### config.mk
export PLATFORM = ihp-sg13g2
export DESIGN_NAME = imem_load_ctrl
export DESIGN_NICKNAME = d
export VERILOG_FILES = /design/src/rtl/imem_load_ctrl.sv
export SDC_FILE = /design/constraint.sdc
export NUM_CORES = 1
export LEC_CHECK = 0
export BUFFER_PORTS_ARGS = -buffer_cell sg13g2_buf_2
export CAP_MARGIN = 25
export CORE_MARGIN = 20
export CORE_UTILIZATION = 45
export DETAILED_ROUTE_END_ITERATION = 7
export PLACE_DENSITY = 0.72
export SLEW_MARGIN = 10
export SYNTH_ARGS = -nofsm -noshare
export SYNTH_HDL_FRONTEND = slang
export SYNTH_SLANG_ARGS = --single-unit
### constraint.sdc
create_clock -name clk -period 2.5 [get_ports clk]
set_clock_uncertainty 0.2 [all_clocks]
set_input_delay 0.5 -clock clk [delete_from_list [all_inputs] [get_ports clk]]
set_output_delay 0.5 -clock clk [all_outputs]
set_load 0.02 [all_outputs]
### src/rtl/imem_load_ctrl.sv
// Instruction RAM port sequencer: passes CPU fetch addresses through in run mode,
// and in load mode packs a byte stream into 24-bit words written from index 0.
module imem_load_ctrl #(
  parameter int DEPTH = 128,
  parameter int WORD  = 24,
  localparam int AW   = $clog2(DEPTH)
) (
  input  logic            clk,
  input  logic            reset,
  input  logic            load_start,
  input  logic [7:0]      load_len,
  input  logic [7:0]      rx_data,
  input  logic            rx_valid,
  output logic            rx_ready,
  input  logic [23:0]     cpu_addr,
  output logic [AW-1:0]   mem_addr,
  output logic [WORD-1:0] mem_wdata,
  output logic            mem_we,
  output logic            cpu_hold,
  output logic            cpu_restart,
  output logic            load_busy,
  output logic            load_done,
  output logic [7:0]      words_loaded
);

  typedef enum logic [2:0] {RUN, B0, B1, B2, WR, DONE} state_t;

  localparam logic [7:0] DEPTH_L = 8'(DEPTH);

  state_t          state_q, state_d;
  logic [AW-1:0]   idx_q;
  logic [7:0]      cnt_q;
  logic [7:0]      len_q;
  logic [WORD-1:0] word_q;

  // NOTE: state registers use non-blocking assignments so every flop samples
  // pre-edge values; reset clears the partial word so an aborted load leaves nothing behind.
  always_ff @(posedge clk) begin
    if (reset) begin
      state_q <= RUN;
      idx_q   <= '0;
      cnt_q   <= '0;
      len_q   <= '0;
      word_q  <= '0;
    end else begin
      state_q <= state_d;
      case (state_q)
        RUN: begin
          if (load_start && load_len != 8'd0) begin
            len_q <= (load_len > DEPTH_L) ? DEPTH_L : load_len;
            idx_q <= '0;
            cnt_q <= '0;
          end
        end
        B0: if (rx_valid) word_q[WORD-1 -: 8] <= rx_data;
        B1: if (rx_valid) word_q[WORD-9 -: 8] <= rx_data;
        B2: if (rx_valid) word_q[7:0]         <= rx_data;
        WR: begin
          idx_q <= idx_q + 1'b1;
          cnt_q <= cnt_q + 8'd1;
        end
        default: ;
      endcase
    end
  end

  // NOTE: every output and state_d gets a default first so no path infers a latch.
  always_comb begin
    state_d     = state_q;
    mem_addr    = cpu_addr[AW+1:2];
    mem_we      = 1'b0;
    rx_ready    = 1'b0;
    cpu_hold    = 1'b0;
    cpu_restart = 1'b0;
    load_busy   = 1'b0;
    load_done   = 1'b0;
    case (state_q)
      RUN: begin
        if (load_start) state_d = (load_len == 8'd0) ? DONE : B0;
      end
      B0, B1, B2: begin
        rx_ready  = 1'b1;
        cpu_hold  = 1'b1;
        load_busy = 1'b1;
        if (rx_valid) begin
          case (state_q)
            B0:      state_d = B1;
            B1:      state_d = B2;
            default: state_d = WR;
          endcase
        end
      end
      WR: begin
        mem_addr  = idx_q;
        mem_we    = 1'b1;
        cpu_hold  = 1'b1;
        load_busy = 1'b1;
        state_d   = (cnt_q + 8'd1 == len_q) ? DONE : B0;
      end
      DONE: begin
        cpu_hold    = 1'b1;
        load_busy   = 1'b1;
        load_done   = 1'b1;
        cpu_restart = 1'b1;
        state_d     = RUN;
      end
      default: state_d = RUN;
    endcase
  end

  assign mem_wdata    = word_q;
  assign words_loaded = cnt_q;

endmodule
==> load_flow_metrics.sql, run 1 <==
INSERT INTO impl_metrics (metric_group, metric, value, unit) VALUES
('detailed_routing', 'postRouteAntennaNets', '0', ''),
('worst_setup_path', 'path_max_fanout', '8', ''),
('floorplan', 'die_area', '20580', 'sq um'),
('worst_setup_path', 'cp_slowest_stage_delay', '230', 'ps'),
('outcome', 'run_status', 'complete, no violations', ''),
('timing', 'finalSetupViolCount', '0', ''),
('clock_tree', 'h-tree-depth', '3', ''),
('clock_tree', 'cts_hold_repair.buffers', '0', ''),
('place', 'portBuffers', '71', ''),
('clock_tree', 'clock_path_buffers', '2', ''),
('detailed_routing', 'vias_per_instance', '5.257', ''),
('global_route', 'gr-total-overflow', '0', ''),
('power_and_ir_drop', 'max-vdd-ir-drop', '0.002835', 'V'),
('logic_synthesis', 'synth-seq-area-share', '0.5085', ''),
('timing', 'whs', '99.59', 'ps'),
('timing', 'setup_tns_final', '0', 'ps'),
('job', 'cap_viol_max_count', '0', ''),
('worst_setup_path', 'kind_of_start_point_of_the_critical_path', 'register', ''),
('place', 'post_dp_cell_area', '5761', 'sq um'),
('worst_setup_path', 'worst_path_most_repeated_cell', 'buf_1', ''),
('place', 'dp.final_hpwl', '7931', 'microns'),
('clock_tree', 'cts_tree', 'done', ''),
('min_path', 'worst_hold_path_type', 'register to register', ''),
('cells_and_area', 'fillers', '577', ''),
('logic_synthesis', 'synth.yosys.warnings', '1', ''),
('global_route', 'grt_pass1_vias', '2430', ''),
('cells_and_area', 'antenna_cells', '0', ''),
('detailed_routing', 'vias', '2329', ''),
('global_route', 'grt_max_degree', '9', ''),
('detailed_routing', 'totalWireLength', '9733', 'microns'),
('cells_and_area', 'sequential_cell_area', '2449', 'sq um'),
('detailed_routing', 'post_drt_wl_per_cell', '21.97', 'microns'),
('floorplan', 'die_w', '143.5', 'microns'),
('timing', 'worst_slew_pin_slew', '360.3', 'ps'),
('worst_setup_path', 'timing.setup.critical_path_class', 'register to primary output', ''),
('power_and_ir_drop', 'leakage', '284.2', 'nW'),
('detailed_routing', 'detail_route.wirelength.metal2', '5522', 'microns'),
('min_path', 'whs_path_depth', '2', ''),
('detailed_routing', 'detailroute.wirelength.metal3', '4054', 'microns'),
('timing', 'finalHoldViolCount', '0', ''),
('worst_setup_path', 'r2r_slack', '1000', 'ps'),
('worst_setup_path', 'cp-end-kind', 'primary output', ''),
('global_route', 'grt_antenna_before_repair', '0', ''),
('worst_setup_path', 'slowest_stage', 'dfrbpq_1', ''),
('timing', 'final.setup.worst_slack', '451.7', 'ps'),
('floorplan', 'tapcell.inserted', '0', ''),
('cells_and_area', 'finish.instance_area', '5924', 'sq um'),
('clock_tree', 'root_driver', 'buf_4', ''),
('detailed_routing', 'drt_first_pass_iters', '4', ''),
('cells_and_area', 'design.final.nets', '483', ''),
('timing', 'rsz0062_at_grt', 'no', ''),
('floorplan', 'design.core.area', '10140', 'sq um'),
('timing', 'final.min_clock_period', '2048', 'ps'),
('logic_synthesis', 'synth_cell_types', '35', ''),
('floorplan', 'initial_utilization', '0.4750', ''),
('global_route', 'total_routing_resource_utilization_after_global_routing', '0.06657', ''),
('timing', 'maxClockFrequency', '488.2', 'MHz'),
('floorplan', 'num_io_pins', '89', ''),
('place', 'place.gp.congestion', '0.5044', ''),
('floorplan', 'fp.dieH', '143.5', 'microns'),
('cells_and_area', 'drive_gt1_frac', '0.2009', ''),
('worst_setup_path', 'r2r.worst_path.cells', '6', ''),
('timing', 'final-max-slew-violation-count', '0', ''),
('detailed_routing', 'metal4WireLength', '156', 'microns'),
('cells_and_area', 'syn_to_final_growth', '22.98', '%'),
('clock_tree', 'tritoncts.num_buffers', '9', ''),
('clock_tree', 'clock_sink_count', '50', ''),
('detailed_routing', 'drc_errors', '0', ''),
('logic_synthesis', 'post_synth_inst_count', '310', ''),
('detailed_routing', 'topRoutingLayerUsed', 'Metal4', ''),
('detailed_routing', 'drt_iter0_drc', '137', '');
## sequential cells by signal (all words and copies together), names as in the netlist
signal / flops
mem_wdata: 24
len_q: 8
words_loaded: 8
idx_q: 7
state_q: 3
## path summary, 6_finish.rpt
check	startpoint	endpoint
hold / removal	mem_wdata[18]	mem_wdata[18]
setup / recovery	state_q[0]	mem_addr[1]
hold reg to reg	mem_wdata[18]	mem_wdata[18]
setup reg to reg	state_q[0]	len_q[1]
## critical path, delay by kind of cell, from the launching register on
family                 cells  cell delay [ps]
AND/OR/NAND/NOR            2              280
multiplexers               1              160
buffers and inverters      3              430
flip-flops                 1              230
## cells in the mapped netlist (2+ instances only)
cell type  count  area share
a21o_1         2      0.0053
a21oi_1       43       0.081
a221oi_1       2      0.0060
a22oi_1        3      0.0068
and2_1         5      0.0094
and3_1         4       0.011
and4_1         2      0.0060
buf_1         14       0.021
buf_2          2      0.0038
buf_8          2      0.0098
dfrbpq_1      50        0.51
inv_1         17       0.019
mux2_1         4       0.015
nand2_1       69        0.10
nand3_1        5      0.0094
nand3b_1       3      0.0079
nand4_1        4      0.0090
nor2_1        13       0.020
nor2_2         2      0.0045
nor2b_1        4      0.0075
nor3_1         4      0.0075
nor3_2         2      0.0068
nor4_1         5       0.011
o21ai_1       25       0.047
or2_1          4      0.0075
or3_1          6       0.016
xnor2_1        5       0.015
xor2_1         2      0.0060
## power breakdown
group,switching [mW],internal (mW)
registers,0.00833,1.10
logic,0.0857,0.0484
clock network,0.178,0.140
total,0.272,1.29
## layout make-up
type | instances | share of cell area
Clock buffer | 9 | 0.02205
Clock inverter | 6 | 0.005513
Inverter | 18 | 0.01746
Multi-Input combinational cell | 222 | 0.3504
Sequential cell | 50 | 0.4135
Tie cell | 50 | 0.06126
Timing Repair Buffer | 88 | 0.1299
## metal layers
layer   vias up  GRT usage
Metal1     1299          -
Metal2     1006     0.1793
Metal3       24    0.09691
Metal4        0          0
Metal5        -          0
## per-stage QoR
stage | utilization | instances
after detailed placement | 0.5680 | 428
after global routing | 0.5841 | 443
after CTS | 0.5841 | 443
after global placement | 0.5680 | 428
final | 0.5841 | 443
after floorplan | - | 359
## layout by cell type, fill, tap and decap left out, types with 3 or more instances in the layout
cell type  netlist  layout
buf_2            2      72
nand2_1         69      69
dfrbpq_1        50      50
tiehi            1      50
a21oi_1         43      43
o21ai_1         25      25
inv_1           17      23
buf_1           14      16
nor2_1          13      13
buf_4            1       9
or3_1            6       6
and2_1           5       5
xnor2_1          5       5
nor4_1           5       5
nand3_1          5       5
mux2_1           4       4
nor2b_1          4       4
nor3_1           4       4
or2_1            4       4
and3_1           4       4
nand4_1          4       4
a22oi_1          3       3
nand3b_1         3       3
## cell families (layout without fill, tap and decap cells)
group,after synthesis,after routing,synth area share
AND/OR/NAND/NOR,135,135,0.2456
AO/OA/AOI/OAI,76,76,0.1491
flip-flops,50,50,0.5085
buffers and inverters,37,121,0.05914
XOR/XNOR,7,7,0.02109
multiplexers,4,4,0.01507
other,1,50,0.001507
(Power assumes the default switching activity.)
==> run 2, diff against run 1 <==
==> constraint.sdc (replaced) <==
create_clock -name clk -period 2.01 [get_ports clk]
set_clock_uncertainty 0.2 [all_clocks]
set_input_delay 0.402 -clock clk [delete_from_list [all_inputs] [get_ports clk]]
set_output_delay 0.402 -clock clk [all_outputs]
set_load 0.02 [all_outputs]
==> run 2 against run 1 <==
Flip-flop and latch count unchanged; worst hold slack about the same; highest routed layer unchanged; cell area about the same; critical endpoint is now mem_addr[3]; critical path type unchanged; core utilization about the same; non-clock buffer count unchanged.
==> load_flow_metrics.sql, run 2 (synthesized netlist as in run 1, its figures left out) <==
INSERT INTO impl_metrics (metric_group, metric, value, unit) VALUES
('timing', 'worst_slew_pin_slew', '343.8', 'ps'),
('cells_and_area', 'drive_gt1_frac', '0.1986', ''),
('cells_and_area', 'final_common_cell', 'buf_2', ''),
('cells_and_area', 'most-common-layout-cells', 'buf_2, nand2_1, dfrbpq_1, tiehi, a21oi_1', ''),
('worst_setup_path', 'kind_of_start_point_of_the_critical_path', 'register', ''),
('worst_setup_path', 'timing.critical_path.arrival', '1170', 'ps'),
('power_and_ir_drop', 'power_density', '328.8', 'nW/um^2'),
('clock_tree', 'post_cts_setup_buffer_count', '0', ''),
('power_and_ir_drop', 'leakage', '283.7', 'nW'),
('worst_setup_path', 'cp-end-kind', 'primary output', ''),
('power_and_ir_drop', 'max-vdd-ir-drop', '0.004333', 'V'),
('place', 'place.gp.congestion', '0.5066', ''),
('timing', 'final.min_clock_period', '1768', 'ps'),
('place', 'place.detailed.instances', '428', ''),
('floorplan', 'initial_utilization', '0.4750', ''),
('clock_tree', 'cts.clk_slew.worst_paths', '50', 'ps'),
('cells_and_area', 'largest_register_ff_count', '24', ''),
('global_route', 'total_routing_resource_utilization_after_global_routing', '0.06632', ''),
('worst_setup_path', 'cp_data_required_time', '1410', 'ps'),
('cells_and_area', 'syn_to_final_growth', '22.94', '%'),
('floorplan', 'std_cell_rows', '26', ''),
('timing', 'post-route-period-util', '0.8794', ''),
('job', 'cap_viol_max_count', '0', ''),
('cells_and_area', 'share_of_the_core_filled_with_cells_in_the_final_layout', '0.5839', ''),
('timing', 'setup_tns_final', '0', 'ps'),
('floorplan', 'die_w', '143.5', 'microns'),
('outcome', 'run_status', 'complete, no violations', ''),
('global_route', 'gr-total-overflow', '0', ''),
('detailed_routing', 'drt_first_pass_iters', '4', ''),
('timing', 'finalHoldViolCount', '0', ''),
('global_route', 'grt_max_degree', '9', ''),
('cells_and_area', 'finish.instance_area', '5922', 'sq um'),
('detailed_routing', 'drt_iter0_drc', '137', ''),
('timing', 'final-max-slew-violation-count', '0', ''),
('min_path', 'worst_hold_path_type', 'register to register', ''),
('cells_and_area', 'design.final.nets', '483', ''),
('floorplan', 'num_io_pins', '89', ''),
('detailed_routing', 'drc_errors', '0', ''),
('detailed_routing', 'totalWireLength', '10020', 'microns'),
('detailed_routing', 'post_drt_wl_per_cell', '22.61', 'microns'),
('timing', 'finalSetupViolCount', '0', ''),
('global_route', 'grt_pass1_wl', '15000', 'microns'),
('clock_tree', 'tritoncts.num_buffers', '9', ''),
('cells_and_area', 'non_filler_instance_count_after_layout', '443', ''),
('clock_tree', 'clk_latency', '230', 'ps'),
('clock_tree', 'cts_resized', '0', ''),
('floorplan', 'die_area', '20580', 'sq um'),
('place', 'dp.final_hpwl', '8183', 'microns'),
('place', 'portBuffers', '71', ''),
('floorplan', 'fp.dieH', '143.5', 'microns'),
('detailed_routing', 'vias', '2361', ''),
('worst_setup_path', 'timing.setup.critical_path_class', 'register to primary output', ''),
('timing', 'maxClockFrequency', '565.7', 'MHz'),
('timing', 'worst_slew_margin_rel', '0.8629', ''),
('floorplan', 'tapcell.inserted', '0', ''),
('clock_tree', 'cts_tree', 'done', ''),
('worst_setup_path', 'path_max_fanout', '6', ''),
('clock_tree', 'root_driver', 'buf_4', ''),
('clock_tree', 'h-tree-depth', '3', ''),
('timing', 'drv_fanout', '0', ''),
('cells_and_area', 'antenna_cells', '0', ''),
('detailed_routing', 'postRouteAntennaNets', '0', ''),
('global_route', 'grt_pass1_vias', '2387', ''),
('detailed_routing', 'vias_per_instance', '5.330', ''),
('timing', 'rsz0062_at_grt', 'no', ''),
('place', 'post_dp_cell_area', '5759', 'sq um'),
('clock_tree', 'cts_hold_repair.buffers', '0', ''),
('floorplan', 'design.core.area', '10140', 'sq um'),
('clock_tree', 'clock_path_buffers', '2', ''),
('clock_tree', 'clock_sink_count', '50', ''),
('timing', 'whs', '99.81', 'ps'),
('global_route', 'grt_antenna_before_repair', '0', '');
-- run 2: critical path, stage by stage, from the launching register on --
cell and delay [ps]:
dfrbpq_1 230, nor2_2 120, nand2_2 160, buf_1 170, mux2_1 160, buf_2 100
-- run 2: final cells by class --
| cell class | count | area (sq um) |
|---|---|---|
| Sequential cell | 50 | 2449 |
| Timing Repair Buffer | 88 | 767.5 |
| Clock buffer | 9 | 130.6 |
| Fill cell | 579 | 4220 |
| Inverter | 18 | 103.4 |
| Multi-Input combinational cell | 222 | 2076 |
| Clock inverter | 6 | 32.66 |
| Tie cell | 50 | 362.9 |
-- run 2: worst paths after layout --
check	start	endpoint	slack, ps	cells after the start
max reg2reg	state_q[0]	idx_q[3]	430	8
min	mem_wdata[18]	mem_wdata[18]	100	2
min reg2reg	mem_wdata[18]	mem_wdata[18]	100	2
max	state_q[0]	mem_addr[3]	240	5
-- run 2: through the flow --
step | total power, mW | setup WS, ps
detailed placement | 1.568 | 266.9
finish | 1.947 | 242.3
floorplan | 1.508 | 539.7
global placement | 1.564 | 278.7
global route | 2.011 | 137.1
CTS | 1.960 | 221.3
-- run 2: routing by layer --
metal	wire length (microns)	vias to the layer above	GRT usage
Metal3	4043	37	0.09568
Metal2	5830	1023	0.1798
Metal5	0	-	0
Metal4	140	0	0
Metal1	-	1301	-
-- run 2: power breakdown --
part / switching (mW) / total [mW] / internal (mW)
Sequential: 0.0103 / 1.38 / 1.37
Clock: 0.224 / 0.399 / 0.174
Combinational: 0.108 / 0.168 / 0.0601
Total: 0.342 / 1.95 / 1.60
==> run 3, diff against run 2 <==
--- a/config.mk
+++ b/config.mk
@@ -5,9 +5,9 @@
 export SDC_FILE = /design/constraint.sdc
 export NUM_CORES = 1
 export LEC_CHECK = 0
+export ABC_AREA = 1
 export BUFFER_PORTS_ARGS = -buffer_cell sg13g2_buf_2
 export CAP_MARGIN = 25
-export CORE_MARGIN = 20
 export CORE_UTILIZATION = 45
 export DETAILED_ROUTE_END_ITERATION = 7
 export PLACE_DENSITY = 0.72
==> run 3 against run 2 <==
Clock power barely moved; largest power group unchanged; total power rose by 29%; critical path type unchanged; core utilization grew 0.15 points; highest routed layer unchanged.
==> load_flow_metrics.sql, run 3 <==
INSERT INTO impl_metrics (metric_group, metric, value, unit) VALUES
('floorplan', 'initial_utilization', '0.4709', ''),
('global_route', 'total_routing_resource_utilization_after_global_routing', '0.06591', ''),
('cells_and_area', 'multi_input_combinational_cell_area', '1863', 'sq um'),
('detailed_routing', 'drt_iter0_drc', '191', ''),
('timing', 'rsz0062_at_grt', 'no', ''),
('global_route', 'gr-total-overflow', '0', ''),
('place', 'place.gp.congestion', '0.4964', ''),
('logic_synthesis', 'post_synthesis_cell_type_with_the_largest_combined_area', 'dfrbpq_1', ''),
('outcome', 'run_status', 'complete, no violations', ''),
('worst_setup_path', 'cp_slowest_stage_delay', '220', 'ps'),
('clock_tree', 'root_driver', 'buf_4', ''),
('detailed_routing', 'detail_route.wirelength.metal2', '5014', 'microns'),
('logic_synthesis', 'synth.yosys.warnings', '1', ''),
('timing', 'post-route-period-util', '0.8944', ''),
('logic_synthesis', 'post_synth_main_area_contributors', 'dfrbpq_1, nand2_1, a21oi_1', ''),
('clock_tree', 'cts.clk_slew.worst_paths', '50', 'ps'),
('worst_setup_path', 'cp_data_required_time', '1410', 'ps'),
('power_and_ir_drop', 'swShare', '0.2512', ''),
('clock_tree', 'cts_resized', '0', ''),
('power_and_ir_drop', 'comb_power_share', '0.218', ''),
('detailed_routing', 'drc_errors', '0', ''),
('global_route', 'grt_pass1_wl', '14200', 'microns'),
('cells_and_area', 'most-common-layout-cells', 'buf_2, inv_1, nand2_1', ''),
('logic_synthesis', 'synthFlopType', 'dfrbpq_1', ''),
('logic_synthesis', 'syn_area', '4732', 'sq um'),
('power_and_ir_drop', 'switch_pwr', '633.0', 'uW'),
('worst_setup_path', 'kind_of_start_point_of_the_critical_path', 'register', ''),
('detailed_routing', 'vias_per_instance', '5.041', ''),
('cells_and_area', 'non_filler_instance_count_after_layout', '460', ''),
('place', 'dp_slack', '152.7', 'ps'),
('timing', 'worst_slew_margin_rel', '0.8879', ''),
('timing', 'setup_tns_final', '0', 'ps'),
('cells_and_area', 'fillers', '583', ''),
('floorplan', 'die_w', '137.5', 'microns'),
('logic_synthesis', 'synth_cell_types', '23', ''),
('detailed_routing', 'drt_first_pass_iters', '4', ''),
('worst_setup_path', 'path_cells', 'nor2_1, nand2_2, buf_1, mux2_1, buf_2', ''),
('global_route', 'grt_antenna_before_repair', '0', ''),
('logic_synthesis', 'synth_area_per_cell', '14.65', 'sq um'),
('power_and_ir_drop', 'leakage', '280.0', 'nW'),
('clock_tree', 'clk_latency', '240', 'ps'),
('detailed_routing', 'post_drt_wl_per_cell', '19.25', 'microns'),
('power_and_ir_drop', 'clkPwrFrac', '0.158', ''),
('place', 'place.detailed.instances', '445', ''),
('min_path', 'worst_hold_path_type', 'register to register', ''),
('clock_tree', 'h-tree-depth', '3', ''),
('global_route', 'grt_max_degree', '9', ''),
('worst_setup_path', 'r2r.worst_path.cells', '7', ''),
('logic_synthesis', 'post_synth_inst_count', '323', ''),
('floorplan', 'die_area', '18920', 'sq um'),
('timing', 'finalSetupViolCount', '0', ''),
('floorplan', 'std_cell_rows', '26', ''),
('worst_setup_path', 'slowest_stage', 'dfrbpq_1', ''),
('cells_and_area', 'sequential_cell_area', '2449', 'sq um'),
('cells_and_area', 'syn_to_final_growth', '24.31', '%'),
('min_path', 'whs_path_depth', '2', ''),
('detailed_routing', 'topRoutingLayerUsed', 'Metal4', ''),
('power_and_ir_drop', 'post-layout-total-power', '2.520', 'mW'),
('cells_and_area', 'design.final.nets', '500', ''),
('logic_synthesis', 'synth.cells.most_frequent', 'nand2_1, dfrbpq_1, inv_1', ''),
('floorplan', 'tapcell.inserted', '0', ''),
('detailed_routing', 'detailroute.wirelength.metal3', '3744', 'microns'),
('timing', 'final.min_clock_period', '1798', 'ps'),
('timing', 'finalHoldViolCount', '0', ''),
('power_and_ir_drop', 'power_density', '428.4', 'nW/um^2'),
('clock_tree', 'clock_sink_count', '50', ''),
('logic_synthesis', 'synth-seq-area-share', '0.5177', ''),
('timing', 'worst_slew_pin_slew', '281.1', 'ps'),
('power_and_ir_drop', 'max-vdd-ir-drop', '0.005627', 'V'),
('floorplan', 'num_io_pins', '89', ''),
('cells_and_area', 'drive_gt1_frac', '0.1848', ''),
('floorplan', 'fp.dieH', '137.5', 'microns'),
('job', 'cap_viol_max_count', '0', ''),
('clock_tree', 'tritoncts.num_buffers', '9', ''),
('timing', 'final-max-slew-violation-count', '0', ''),
('clock_tree', 'post_cts_setup_buffer_count', '0', ''),
('place', 'dp.final_hpwl', '7141', 'microns'),
('floorplan', 'design.core.area', '10050', 'sq um'),
('detailed_routing', 'totalWireLength', '8856', 'microns'),
('worst_setup_path', 'timing.critical_path.arrival', '1200', 'ps'),
('cells_and_area', 'antenna_cells', '0', ''),
('power_and_ir_drop', 'power.internal', '1.886', 'mW'),
('detailed_routing', 'vias', '2319', ''),
('worst_setup_path', 'cp-end-kind', 'primary output', ''),
('logic_synthesis', 'netlist.area_leader.share', '0.5177', ''),
('clock_tree', 'clock_path_buffers', '2', ''),
('cells_and_area', 'final_common_cell', 'buf_2', ''),
('cells_and_area', 'largest_register_ff_count', '24', ''),
('detailed_routing', 'metal4WireLength', '96', 'microns'),
('timing', 'final.setup.worst_slack', '212.2', 'ps'),
('logic_synthesis', 'synth.most_common_cell', 'nand2_1', ''),
('power_and_ir_drop', 'power.share.sequential', '0.625', ''),
('global_route', 'grt_pass1_vias', '2360', ''),
('detailed_routing', 'postRouteAntennaNets', '0', ''),
('timing', 'drv_fanout', '0', ''),
('place', 'portBuffers', '71', ''),
('clock_tree', 'cts_tree', 'done', ''),
('timing', 'maxClockFrequency', '556.2', 'MHz'),
('logic_synthesis', 'ys_ff_latch', '50', ''),
('worst_setup_path', 'path_max_fanout', '8', ''),
('clock_tree', 'cts_hold_repair.buffers', '0', ''),
('worst_setup_path', 'timing.setup.critical_path_class', 'register to primary output', '');
[run 3: cell types whose count changed in the layout (fill, tap and decap cells not counted), sizes merged, moves of 6 or more]
cell   change
or3        -6
nand3     +10
nand2     -18
nor2      +11
inv       +32
o21ai     +10
[run 3: final timing paths]
| path | start | end | slack, ps |
|---|---|---|---|
| worst min-delay path | mem_wdata[3] | mem_wdata[3] | 90 |
| worst max-delay path | state_q[1] | mem_addr[0] | 210 |
| worst min register to register | mem_wdata[3] | mem_wdata[3] | 90 |
| worst max register to register | state_q[1] | len_q[1] | 390 |
[run 3: power by group through the flow]
stage / clock network, mW / logic (mW) / registers [mW]
final: 0.397 / 0.548 / 1.57
after global routing: 0.455 / 0.620 / 1.58
after CTS: 0.411 / 0.552 / 1.57
after detailed placement: 0 / 0.550 / 1.59
after global placement: 0 / 0.539 / 1.59
after floorplan: 0 / 0.333 / 1.63
[run 3: logic make-up after synthesis]
logic type	count (synthesis)	share of synthesized area
flip-flops	50	0.5177
multiplexers	4	0.01534
AO/OA/AOI/OAI	82	0.1602
XOR/XNOR	11	0.03374
AND/OR/NAND/NOR	110	0.1837
buffers and inverters	65	0.08781
other	1	0.001534
[run 3: critical path, delay by kind of cell, from the launching register on]
family,cells,cell delay [ps]
multiplexers,1,150
flip-flops,1,220
AND/OR/NAND/NOR,2,320
buffers and inverters,2,270
[run 3: area by class of cell]
class                   instances  area share
clock inverters                 6    0.005552
clock buffers                   9     0.02221
flip-flops and latches         50      0.4164
inverters                      50     0.04627
repair buffers                 88      0.1311
multi-input cells             207      0.3168
tie cells                      50     0.06169
[run 3: metal layers]
layer / track usage / up-vias
Metal3: 0.09923 / 15
Metal2: 0.1738 / 1006
Metal1: - / 1298
Metal5: 0 / -
Metal4: 0 / 0
[run 3: metrics by stage]
step	hold WS, ps	area (sq um)	utilization
6_report	90.79	5882	0.5854
5_1_grt	111.8	5882	0.5854
4_1_cts	93.32	5879	0.5850
3_5_place_dp	78.86	5715	0.5688
3_3_place_gp	75.04	5715	0.5688
2_1_floorplan	77.52	5088	-
